==> config.mk <==
export PLATFORM = ihp-sg13g2
export DESIGN_NAME = shift_sequencer_flat
export DESIGN_NICKNAME = d
export VERILOG_FILES = /design/src/rtl/shift_sequencer_if.sv /design/src/rtl/shift_sequencer.sv /design/src/flat_wrapper.sv
export SDC_FILE = /design/constraint.sdc
export NUM_CORES = 1
export LEC_CHECK = 0
export ABC_AREA = 1
export BUFFER_PORTS_ARGS = -buffer_cell sg13g2_buf_2
export CAP_MARGIN = 5
export CORE_UTILIZATION = 57
export DETAILED_ROUTE_END_ITERATION = 7
export GPL_ROUTABILITY_DRIVEN = 0
export PLACE_DENSITY = 0.91
export SETUP_SLACK_MARGIN = 0.02
export SYNTH_ARGS = -nofsm -noshare
export SYNTH_HDL_FRONTEND = slang
export SYNTH_SLANG_ARGS = --single-unit
==> constraint.sdc <==
create_clock -name clk -period 1.3 [get_ports clk]
set_input_delay 0 -clock clk [delete_from_list [all_inputs] [get_ports clk]]
set_output_delay 0 -clock clk [all_outputs]
set_load 0.02 [all_outputs]
==> src/rtl/shift_sequencer_if.sv <==
// Start/busy/done handshake bundle for the multi-cycle shift unit.
// The requester uses the master modport; the shift unit uses the slave modport.
interface shift_sequencer_if #(
    parameter int WIDTH   = 32,
    parameter int SHAMT_W = 5
);
    logic               start;
    logic [WIDTH-1:0]   in_data;
    logic [SHAMT_W-1:0] shamt;
    logic               dir;
    logic               busy;
    logic               done;
    logic [WIDTH-1:0]   result;

    modport master (
        output start, in_data, shamt, dir,
        input  busy, done, result
    );

    modport slave (
        input  start, in_data, shamt, dir,
        output busy, done, result
    );
endinterface

==> src/rtl/shift_sequencer.sv <==
// Multi-cycle logical shifter: applies the 2^idx stages (largest first), one per clock.
// Optional build macro SHIFT_LEFT_EN adds dir-selected left shifting; default is right-only.
module shift_sequencer #(
    parameter int WIDTH   = 32,
    parameter int SHAMT_W = 5
) (
    input  logic              clk,
    input  logic              rst,
    shift_sequencer_if.slave  bus
);
    localparam int IDX_W   = (SHAMT_W > 1) ? $clog2(SHAMT_W) : 1;
    localparam int N_SLOTS = 1 << IDX_W;
    localparam logic [IDX_W-1:0] IDX_FIRST = IDX_W'(SHAMT_W - 1);

    typedef enum logic [1:0] {
        IDLE  = 2'd0,
        SHIFT = 2'd1,
        DONE  = 2'd2
    } state_t;

    state_t             r_state;
    state_t             w_state_next;
    logic [IDX_W-1:0]   r_idx;
    logic [WIDTH-1:0]   r_work;
    logic [SHAMT_W-1:0] r_shamt;
    logic               w_accept;
    logic               w_last;
    logic               w_busy;
    logic               w_done;
    logic [WIDTH-1:0]   w_stage [N_SLOTS];

`ifdef SHIFT_LEFT_EN
    logic               r_dir;
`endif

    // One candidate per stage; index slots beyond SHAMT_W just hold the value.
    generate
        for (genvar gi = 0; gi < N_SLOTS; gi++) begin : g_stage
            if (gi < SHAMT_W) begin : g_real
                localparam int SH = 1 << gi;
`ifdef SHIFT_LEFT_EN
                assign w_stage[gi] = r_dir ? (r_work << SH) : (r_work >> SH);
`else
                assign w_stage[gi] = r_work >> SH;
`endif
            end else begin : g_pad
                assign w_stage[gi] = r_work;
            end
        end
    endgenerate

    always_comb begin
        w_state_next = r_state;
        w_accept     = 1'b0;
        w_busy       = 1'b0;
        w_done       = 1'b0;
        w_last       = (r_idx == '0);
        case (r_state)
            IDLE: begin
                if (bus.start) begin
                    w_accept     = 1'b1;
                    w_state_next = SHIFT;
                end
            end
            SHIFT: begin
                w_busy = 1'b1;
                if (w_last) begin
                    w_state_next = DONE;
                end
            end
            DONE: begin
                w_done = 1'b1;
                // A start seen in the done cycle is taken immediately.
                if (bus.start) begin
                    w_accept     = 1'b1;
                    w_state_next = SHIFT;
                end else begin
                    w_state_next = IDLE;
                end
            end
            default: begin
                w_state_next = IDLE;
            end
        endcase
    end

    always_ff @(posedge clk or posedge rst) begin
        if (rst) begin
            r_state <= IDLE;
        end else begin
            r_state <= w_state_next;
        end
    end

    always_ff @(posedge clk or posedge rst) begin
        if (rst) begin
            r_work  <= '0;
            r_shamt <= '0;
            r_idx   <= IDX_FIRST;
`ifdef SHIFT_LEFT_EN
            r_dir   <= 1'b0;
`endif
        end else if (w_accept) begin
            r_work  <= bus.in_data;
            r_shamt <= bus.shamt;
            r_idx   <= IDX_FIRST;
`ifdef SHIFT_LEFT_EN
            r_dir   <= bus.dir;
`endif
        end else if (r_state == SHIFT) begin
            if (r_shamt[r_idx]) begin
                r_work <= w_stage[r_idx];
            end
            r_idx <= w_last ? IDX_FIRST : (r_idx - 1'b1);
        end
    end

    assign bus.busy   = w_busy;
    assign bus.done   = w_done;
    assign bus.result = r_work;
endmodule

==> src/flat_wrapper.sv <==
// flat-port wrapper written by rule: the top's interface ports become plain ports
module shift_sequencer_flat 
#(
    parameter int WIDTH   = 32,
    parameter int SHAMT_W = 5
)
  (clk, rst, bus_start, bus_in_data, bus_shamt, bus_dir, bus_busy, bus_done, bus_result);
  shift_sequencer_if #(.WIDTH(WIDTH), .SHAMT_W(SHAMT_W)) bus_i ();
  input  logic clk;
  input  logic rst;
  input wire logic [$bits(bus_i.start)-1:0] bus_start;
  input wire logic [$bits(bus_i.in_data)-1:0] bus_in_data;
  input wire logic [$bits(bus_i.shamt)-1:0] bus_shamt;
  input wire logic [$bits(bus_i.dir)-1:0] bus_dir;
  output wire logic [$bits(bus_i.busy)-1:0] bus_busy;
  output wire logic [$bits(bus_i.done)-1:0] bus_done;
  output wire logic [$bits(bus_i.result)-1:0] bus_result;
  assign bus_i.start = bus_start;
  assign bus_i.in_data = bus_in_data;
  assign bus_i.shamt = bus_shamt;
  assign bus_i.dir = bus_dir;
  assign bus_busy = bus_i.busy;
  assign bus_done = bus_i.done;
  assign bus_result = bus_i.result;
  shift_sequencer #(.WIDTH(WIDTH), .SHAMT_W(SHAMT_W)) u_core (.clk(clk), .rst(rst), .bus(bus_i));
endmodule
; ---- Word level (Yosys, flattened, before mapping)
; Index checks and enable logic that the tools add are counted.
[op_classes]
magnitude_cmp = 2
n_bitwise = 1
n_eq_ne = 4
add_sub_neg = 1
reduce_logical = 7
n_mux = 19
[ops]
columns = op, count
row1 = $mux 32, 5
row2 = $bmux 32 s3, 1
row3 = $mux 3, 3
row4 = $mux 1, 6
row5 = $pmux 2 s3, 1
row6 = $ge 4x4->1 const B, 1
row7 = $lt 3x4->1 const B, 1
row8 = $mux 2, 2
row9 = $not 3->4, 1
row10 = $reduce_and 2->1, 2
row11 = $reduce_bool 2->1, 2
row12 = $bmux 1 s3, 1
row13 = $logic_not 3->1, 1
row14 = $sub 3x1->3 const B, 1
row15 = $eq 2x1->1 const B, 1
row16 = $eq 2x2->1 const B, 1
row17 = $logic_not 2->1, 1
row18 = $ne 2x1->1 const B, 1
row19 = $ne 2x2->1 const B, 1
row20 = $reduce_or 2->1, 1
[totals]
output_inout_bits = 34
word_cells = 38
regBits = 42
inputBits = 41

; ---- Depth between registers and ports, before layout
; Gate-level depths: netlist of the first run.
[depth]
word_depth = 7
ltp_mapped = 11
ltp_nobuf = 9

; ---- Worst setup path after synthesis of the first run
; Ideal clock, no wire load.
[synth_timing]
kind = register to register
from = reg u_core.r_idx[1]
to = reg u_core.r_work[12], in the netlist u_core.bus.result[12]
arrival_time_ns = 0.856
path_buffers = 3
synth_period_minus_slack_ns = 0.975
stages_incl_launch_ff = 12
setup_slack_ns = 0.325
cell_sequence = dfrbpq_1 > buf_8 > nand2_1 > nand3_1 > nand2_1 > nand2_1 > nand2_2 > buf_8 > nand2_2 > buf_8 > nand2_2 > nand2_1
[synth_via]
elab_chain_cells = 7
word_cells_on_any_way = 11
cone_classes = mux: 8 / bitwise: 1 / reduce/logical: 2
[synth_rtl]
columns = element, line
row1 = start: declaration, shift_sequencer.sv:23  ; logic [IDX_W-1:0] r_idx;
row2 = start signal: assignment, shift_sequencer.sv:114  ; r_idx <= w_last ? IDX_FIRST : (r_idx - 1'b1);
row3 = $not 3->4 (not written as such), shift_sequencer.sv:112  ; r_work <= w_stage[r_idx];
row4 = $bmux 32 s3, shift_sequencer.sv:112
row5 = $mux 32 (not written as such) (2 in a row), shift_sequencer.sv:112
row6 = $mux 32, shift_sequencer.sv:111  ; if (r_shamt[r_idx]) begin
row7 = $mux 32, shift_sequencer.sv:110  ; end else if (r_state == SHIFT) begin
row8 = $mux 32, shift_sequencer.sv:103  ; end else if (w_accept) begin
row9 = end signal: assignment, shift_sequencer.sv:104  ; r_work <= bus.in_data;
row10 = end signal: assignment, shift_sequencer.sv:112
row11 = end: declaration, shift_sequencer.sv:24  ; logic [WIDTH-1:0] r_work;
; Parallel ways exist; a longest one is shown, timed or not. The select of a mux whose other input is x is not followed.
; A chain may end at the register's enable or synchronous reset.

; ---- Worst setup path after layout of the first run
[layout_timing]
from = reg u_core.r_idx[1]
to = reg u_core.r_work[11], in the netlist u_core.bus.result[11]
; Same word-level chain as after synthesis.

==> results of run 1 <==
==> sequential cells by signal, summed over array words and instances (netlist names) <==
| register | count |
|---|---|
| u_core.r_shamt | 5 |
| u_core.r_state | 2 |
| u_core.r_idx | 3 |
| u_core.bus.result | 32 |
==> Yosys cell counts <==
master	count	area (µm²)
inv_2	4	29.0
buf_2	14	127
nor2b_1	15	136
nor2_2	3	32.7
nand2_1	146	1060
a21oi_1	26	236
nand4_1	1	10.9
o21ai_1	27	245
buf_1	8	58.1
buf_8	8	189
nor2_1	39	283
inv_4	1	10.9
and3_1	3	38.1
nand2b_1	1	9.07
inv_1	29	158
mux2_1	4	72.6
nand3b_1	1	12.7
dfrbpq_1	42	2060
nand3_1	77	699
nand2_2	35	381
buf_4	3	43.5
nor3_1	1	9.07
==> report_power, final <==
group          switching (mW)  total (mW)  internal (mW)
Sequential              0.345        2.85           2.50
Combinational            2.34        3.83           1.49
Clock                   0.295       0.563          0.268
==> through the flow <==
stage / total power [mW] / utilization, % / instances / area [µm²] / setup slack (ns)
5_1_grt: 7.73 / 70.4 / 614 / 7010 / 0.00738
6_report: 7.24 / 70.4 / 614 / 7010 / 0.111
3_3_place_gp: 6.39 / 67.3 / 589 / 6700 / 0.159
3_5_place_dp: 6.54 / 67.3 / 589 / 6700 / 0.118
2_1_floorplan: 5.49 / - / 488 / 5900 / 0.325
4_1_cts: 7.14 / 70.0 / 610 / 6960 / 0.0666
==> cell type report <==
| type | instances | area share [%] |
|---|---|---|
| sequential | 42 | 29.4 |
| inverter | 34 | 2.82 |
| clock inverter | 6 | 0.466 |
| multi-input combinational | 379 | 46.2 |
| timing repair buffer | 144 | 19.3 |
| clock buffer | 9 | 1.86 |
==> worst max-delay path, delay by kind of cell, from the launching register on <==
family	cells	cell delay, ns
AND/OR/NAND/NOR	6	0.42
buffers and inverters	2	0.30
flip-flops	1	0.25
AO/OA/AOI/OAI	1	0.11
==> worst min-delay path by stage <==
stage	from	endpoint	slack (ns)	cells after the start
floorplan	bus_in_data[31]	u_core.bus.result[31]	0.10	2
global placement	bus_in_data[31]	u_core.bus.result[31]	0.17	3
detailed placement	bus_in_data[31]	u_core.bus.result[31]	0.17	3
CTS	bus_in_data[28]	u_core.bus.result[28]	0.02	5
global route	bus_in_data[2]	u_core.bus.result[2]	0.02	5
finish	bus_in_data[28]	u_core.bus.result[28]	0.03	5
==> cell families (layout without fill, tap and decap cells) <==
kind of cell | count (synthesis) | in the layout | synth area share (%)
flip-flops | 42 | 42 | 34.9
multiplexers | 4 | 4 | 1.23
AO/OA/AOI/OAI | 53 | 53 | 8.15
buffers and inverters | 67 | 193 | 10.4
AND/OR/NAND/NOR | 322 | 322 | 45.3
==> per-layer routing <==
metal	up-vias	GRT usage [%]
Metal1	1846	-
Metal2	1617	26.7
Metal4	6	0.330
Metal5	-	0
Metal3	220	15.8
==> repair_timing <==
action                                  4_1_cts  5_1_grt
endpoints found under the hold margin         6        0
endpoints found under the setup margin        0       21
hold buffers                                  6        0
setup buffers                                 0        4
gates resized for setup                       0        5
==> flow_summary.toml, run 1 <==
[outcome]
outcome = "finished, final reports clean"

[route]
drtIter0Drc = 351
dr_total_vias = 3689
wl_metal4_um = 1070
vias_per_cell = 6.01
drc = 0
first_pass_iters = 4
drt-total-wl_um = 14100
final_antenna_net_count = 0
wl_metal3_um = 6050
top_layer_used = "Metal5"
wire_per_inst_um = 23.0
wl_metal2_um = 6940

[timing]
fanout_violations = 0
fin_crit_ns = 1.19
maxSlewHeadroom_pct = 90.7
setup_viol = 0
final.setup.tns_ns = 0
tightest_slew_ns = 0.234
post-route-period-util_pct = 91.5
whs_ns = 0.0290
rsz0062_at_grt = "false"
skew_ns = 0.00524
drv_slew = 0
clock.fmax_ghz = 0.841
hold_viol = 0

[global_routing]
grt_pass1_vias = 3514
grt_max_degree = 9
overflow = 0
antenna_found_initial = 0
grt_pass1_wl_um = 21700
grt.total_usage_pct = 10.4

[pwr]
peakVddDrop_mv = 15.2
cellLeakagePower_nw = 225
p_per_area_nw_per_um2 = 1030

[finish]
nFillCells = 517
final_common_cell = "nand2_1"
multiInputGateArea_um2 = 3240
seqCellArea_um2 = 2060
syn_to_final_growth_pct = 18.9
fin_nets = 651
antenna_cells = 0
layout-drive-gt1-share_pct = 23.5
layout_common_cells = "nand2_1 (145), buf_2 (82), nand3_1 (77)"

[clock_tree]
clk_latency_ns = 0.23
ctsHtreeMaxLevel = 3
clock_path_buffers = 2
clk_pin_slew_worst_paths_ns = 0.04
root_buffer = "buf_4"
cts_buffers = 9
clock_sinks = 42
cts_tree = "built"

[logic_synthesis]
ys_seq_elements = 42
ys_warn_count = 1
synth_nets = 529
syn_avg_cell_area_um2 = 12.1
syn_area_um2 = 5900
synthCells = 488
yosysSeqAreaShare_pct = 34.9
synthDistinctLibCells = 22

[die]
dieHeight_um = 137
tapCellCount = 0
dieArea_um2 = 18700
start_util_pct = 59.2
core_um2 = 9950
fp.dieW_um = 137
rows = 26
pin_count = 75

[critical_path]
critPathCapture = "u_core.bus.result[11]"
critPathSlowestCell = "dfrbpq_1"
path_class = "flop to flop"
worstReg2RegStart = "u_core.r_idx[1]"
critical-path-max-stage-delay_ns = 0.25
start_kind = "flop"
crit_path_max_fanout = 7
reg2reg_depth = 9
crit_path_end_kind = "flop"
startpoint = "u_core.r_idx[1]"
worst-r2r-setup-slack_ns = 0.11
reg2reg_to = "u_core.bus.result[11]"
cp.required_ns = 1.42
path_cells = "nor2_2 -> buf_1 -> buf_1 -> a21oi_1 -> nand2_1 -> nor2_1 -> nor2_1 -> nand2_2 -> nand2_1"
crit_arrival_ns = 1.31

[placement]
place_hpwl_um = 11100
numPortBuffers = 73

[worst_hold_path]
hp-class = "input port to flop"

[job]
max-cap-violations = 0
Note: power is estimated with default switching activity, not from simulation.
==> run 2, diff against run 1 <==
--- a/config.mk
+++ b/config.mk
@@ -6,7 +6,7 @@
 export NUM_CORES = 1
 export LEC_CHECK = 0
 export ABC_AREA = 1
-export BUFFER_PORTS_ARGS = -buffer_cell sg13g2_buf_2
+export BUFFER_PORTS_ARGS = -buffer_cell sg13g2_buf_4
 export CAP_MARGIN = 5
 export CORE_UTILIZATION = 57
 export DETAILED_ROUTE_END_ITERATION = 7
==> constraint.sdc (replaced) <==
create_clock -name clk -period 1.3 [get_ports clk]
set_input_delay 0.13 -clock clk [delete_from_list [all_inputs] [get_ports clk]]
set_output_delay 0.13 -clock clk [all_outputs]
set_load 0.02 [all_outputs]
==> flow_summary.toml, run 2 (synthesis gave the netlist of run 1 again) <==
[die]
pin_count = 75
dieHeight_um = 137
dieArea_um2 = 18700
fp.dieW_um = 137
start_util_pct = 59.2
core_um2 = 9950
rows = 26
tapCellCount = 0

[worst_hold_path]
worstHoldStart = "bus_in_data[31]"
holdPathStages = 3
hp-class = "input port to flop"
hold_end = "u_core.bus.result[31]"

[timing]
clock.fmax_ghz = 0.844
fin_crit_ns = 1.18
setup_viol = 0
whs_ns = 0.0657
tightest_slew_ns = 0.309
setup_ws_ns = 0.115
final.setup.tns_ns = 0
rsz0062_at_grt = "true"
maxSlewHeadroom_pct = 87.7
hold_viol = 0
drv_slew = 0
post-route-period-util_pct = 91.1
skew_ns = 0.00746
fanout_violations = 0

[route]
drc = 0
wire_per_inst_um = 23.5
wl_metal3_um = 5980
top_layer_used = "Metal5"
wl_metal2_um = 7250
dr_total_vias = 3591
drt-total-wl_um = 14200
first_pass_iters = 5
final_antenna_net_count = 0
drtIter0Drc = 352
wl_metal4_um = 937
vias_per_cell = 5.96

[critical_path]
cp.required_ns = 1.42
crit_path_max_fanout = 8
critPathSlowestCell = "dfrbpq_2"
reg2reg_to = "u_core.bus.result[0]"
crit_family = "simple AND/OR/NAND/NOR gates"
cp_common_cell = "nand2_1"
start_kind = "flop"
path_cells = "buf_1 -> nand2_2 -> inv_1 -> nand2_1 -> nand2_1 -> nor2b_1 -> nor2_1 -> nand2_2 -> nand2_1"
path_class = "flop to flop"
worstReg2RegStart = "u_core.r_idx[1]"
worst-r2r-setup-slack_ns = 0.12
critical-path-max-stage-delay_ns = 0.24
critPathBufInv = 2
reg2reg_depth = 9
crit_arrival_ns = 1.31
crit_path_end_kind = "flop"

[finish]
syn_to_final_growth_pct = 22.8
fin_nets = 640
layout-drive-gt1-share_pct = 24.0
final_common_cell = "nand2_1"
layout_common_cells = "nand2_1 (145), buf_4 (83), nand3_1 (77)"
antenna_cells = 0
final_cell_area_um2 = 7240
largest_register_ffs = 32
nFillCells = 509

[clock_tree]
ctsHtreeMaxLevel = 3
cts_setup_buffers = 0
clk_pin_slew_worst_paths_ns = 0.05
cts_buffers = 9
clock_sinks = 42
root_buffer = "buf_4"
hold_buffers = 0
cts_tree = "built"
clk_latency_ns = 0.23
clock_path_buffers = 2

[pwr]
p_per_area_nw_per_um2 = 1020
peakVddDrop_mv = 18.8
cellLeakagePower_nw = 216

[placement]
place_hpwl_um = 11700
place_area_um2 = 7070
preCtsSetupSlack_ns = 0.112
numPortBuffers = 73

[global_routing]
grt.total_usage_pct = 10.6
overflow = 0
grt_max_degree = 9
grt_pass1_vias = 3514
antenna_found_initial = 0
grt_pass1_wl_um = 22300

[job]
max-cap-violations = 0

[outcome]
outcome = "finished, final reports clean"
[run 2: changes by cell type in the layout (fill, tap and decap cells not counted), sizes merged]
| cell | delta |
|---|---|
| buf | -5 |
| dlygate4sd3 | -6 |
[run 2: report_power, final]
| part | switching (mW) | internal (mW) |
|---|---|---|
| sequential | 0.350 | 2.50 |
| combinational | 2.34 | 1.58 |
| clock | 0.309 | 0.268 |
| total | 3.00 | 4.35 |
[run 2: per-stage QoR]
stage	power (mW)	instances	utilization (%)
5_1_grt	7.83	603	72.7
3_3_place_gp	6.53	588	71.0
3_5_place_dp	6.72	588	71.0
2_1_floorplan	5.49	488	-
4_1_cts	7.31	603	72.7
6_report	7.35	603	72.7
[run 2: area by class of cell]
| cell class | count | area [µm²] | area share, % |
|---|---|---|---|
| flip-flops and latches | 42 | 2060 | 28.4 |
| clock inverters | 6 | 32.7 | 0.451 |
| inverters | 34 | 198 | 2.73 |
| repair buffers | 133 | 1590 | 22.0 |
| multi-input cells | 379 | 3230 | 44.6 |
| clock buffers | 9 | 131 | 1.80 |
[run 2: worst min-delay path: stages]
cell,delay [ns]
buf_4,0.06
nand2_1,0.03
nand2_1,0.04
[run 2: what timing repair did]
item	CTS	global route
hold endpoints to repair	0	0
gates resized for setup	0	3
endpoints found under the setup margin	0	26
[run 2: worst max-delay path by stage]
| stage | startpoint | to | slack [ns] | cells past startpoint |
|---|---|---|---|---|
| after floorplan | rst | u_core.bus.result[0] | 0.23 | 1 |
| after global placement | u_core.r_idx[1] | u_core.bus.result[27] | 0.16 | 10 |
| after detailed placement | u_core.r_idx[1] | u_core.bus.result[0] | 0.11 | 9 |
| after CTS | u_core.r_idx[1] | u_core.bus.result[8] | 0.09 | 9 |
| after global routing | u_core.r_idx[1] | u_core.bus.result[29] | 0.006 | 10 |
| final | u_core.r_idx[1] | u_core.bus.result[0] | 0.12 | 9 |
[run 2: routing by layer]
layer | GRT usage (%) | up-vias
Metal4 | 0.482 | 2
Metal3 | 15.8 | 176
Metal5 | 0 | -
Metal2 | 27.7 | 1590
Metal1 | - | 1823
==> run 3, diff against run 2 <==
==> constraint.sdc (replaced) <==
create_clock -name clk -period 1.1 [get_ports clk]
set_input_delay 0.11 -clock clk [delete_from_list [all_inputs] [get_ports clk]]
set_output_delay 0.11 -clock clk [all_outputs]
set_load 0.02 [all_outputs]
==> flow_summary.toml, run 3 (synthesis gave the netlist of run 1 again) <==
[outcome]
outcome = "finished, final reports clean"

[die]
start_util_pct = 59.2
pin_count = 75
rows = 26
tapCellCount = 0
fp.dieW_um = 137
core_um2 = 9950
dieArea_um2 = 18700
dieHeight_um = 137

[global_routing]
grt_pass1_vias = 3501
overflow = 0
grt_pass1_wl_um = 22200
grt.total_usage_pct = 10.7
grt_max_degree = 9
antenna_found_initial = 0

[pwr]
peakVddDrop_mv = 23.7
cellLeakagePower_nw = 208
p_per_area_nw_per_um2 = 1240

[route]
final_antenna_net_count = 0
drc = 0
vias_per_cell = 6.01
first_pass_iters = 4
wire_per_inst_um = 23.6
drt-total-wl_um = 14600
drtIter0Drc = 312
dr_total_vias = 3710

[timing]
rsz0062_at_grt = "true"
post-route-period-util_pct = 99.4
clock.fmax_ghz = 0.914
fin_crit_ns = 1.09
tightest_slew_ns = 0.247
maxSlewHeadroom_pct = 90.2
skew_ns = 0.00867
hold_viol = 0
setup_viol = 0
drv_slew = 0
fanout_violations = 0

[finish]
syn_to_final_growth_pct = 30.9
final_common_cell = "nand2_1"
largest_register_ffs = 32
layout-drive-gt1-share_pct = 31.0
final_cell_area_um2 = 7720
layout_common_cells = "nand2_1 (125), buf_4 (86), nand3_1 (77)"
antenna_cells = 0
fin_util_pct = 77.6
multiInputGateArea_um2 = 3320
fin_nets = 654
nFillCells = 417
seqCellArea_um2 = 2060

[critical_path]
start_kind = "flop"
cp_common_cell = "nand2_2"
critical-path-max-stage-delay_ns = 0.24
worstReg2RegStart = "u_core.r_idx[1]"
path_class = "flop to flop"
startpoint = "u_core.r_idx[1]"
crit_path_max_fanout = 8
crit_arrival_ns = 1.21
path_cells = "buf_8 -> nand2_2 -> o21ai_1 -> nand2_1 -> nand2_2 -> nand2_2 -> nand2_2 -> buf_8 -> buf_16 -> nand2_2 -> nand2_2"
crit_family = "simple AND/OR/NAND/NOR gates"
critPathBufInv = 3
critPathSlowestCell = "dfrbpq_2"
cp.required_ns = 1.22
crit_path_end_kind = "flop"

[clock_tree]
cts_tree = "built"
ctsHtreeMaxLevel = 3
clk_latency_ns = 0.24
hold_buffers = 0
clock_path_buffers = 2
root_buffer = "buf_4"
clock_sinks = 42
clk_pin_slew_worst_paths_ns = 0.04
cts_buffers = 9

[placement]
numPortBuffers = 73
place_area_um2 = 7220
place_hpwl_um = 11500

[worst_hold_path]
hp-class = "input port to flop"
worstHoldStart = "bus_in_data[31]"

[job]
max-cap-violations = 0
run 3: cell types whose count changed in the layout (fill, tap and decap cells not counted), sizes merged:
cell  delta
buf     +14
run 3: final timing paths:
kind / cells past startpoint / slack [ns] / to
max in group asynchronous: 3 / 0.57 / u_core.r_state[0]
max reg2reg: 11 / 0.006 / u_core.bus.result[19]
min: 3 / 0.04 / u_core.bus.result[31]
min in group asynchronous: 2 / 0.21 / u_core.bus.result[1]
min reg2reg: 2 / 0.30 / u_core.r_shamt[1]
max: 11 / 0.006 / u_core.bus.result[19]
run 3: where the power goes:
part | total (mW) | internal (mW) | switching (mW)
combinational | 5.49 | 2.50 | 2.98
sequential | 3.38 | 2.96 | 0.417
clock | 0.684 | 0.317 | 0.367
total | 9.55 | 5.78 | 3.77
run 3: per-layer routing:
| metal | track usage [%] | wire (µm) | vias to the layer above |
|---|---|---|---|
| Metal1 | - | - | 1847 |
| Metal5 | 0 | 9 | - |
| Metal2 | 28.0 | 7240 | 1619 |
| Metal3 | 16.0 | 6150 | 240 |
| Metal4 | 0.203 | 1170 | 4 |
run 3: area by class of cell:
cell class	count	area share, %
Multi-Input combinational cell	379	43.0
Timing Repair Buffer	147	25.6
Inverter	34	2.59
Sequential cell	42	26.7
Clock buffer	9	1.69
Clock inverter	6	0.423
run 3: what timing repair did:
| item | 4_1_cts | 5_1_grt |
|---|---|---|
| pin swaps | 1 | 2 |
| resized for setup | 7 | 46 |
| setup buffers | 2 | 2 |
| endpoints found under the setup margin | 31 | 34 |
run 3: worst min-delay path, cell delays in order:
cell	delay, ns
buf_4	0.06
nand2_1	0.03
nand2_1	0.05
run 3: stage by stage:
step / setup TNS, ns / std cells / setup slack [ns] / hold WS [ns] / total power, mW
3_3_place_gp: -0.127 / 598 / -0.0245 / 0.279 / 7.90
3_5_place_dp: -0.594 / 598 / -0.0535 / 0.287 / 8.08
4_1_cts: 0 / 615 / 0.0276 / 0.0375 / 8.89
2_1_floorplan: 0 / 488 / 0.0500 / 0.213 / 6.48
6_report: 0 / 617 / 0.00623 / 0.0441 / 9.55
5_1_grt: -1.69 / 617 / -0.0881 / 0.0231 / 10.1
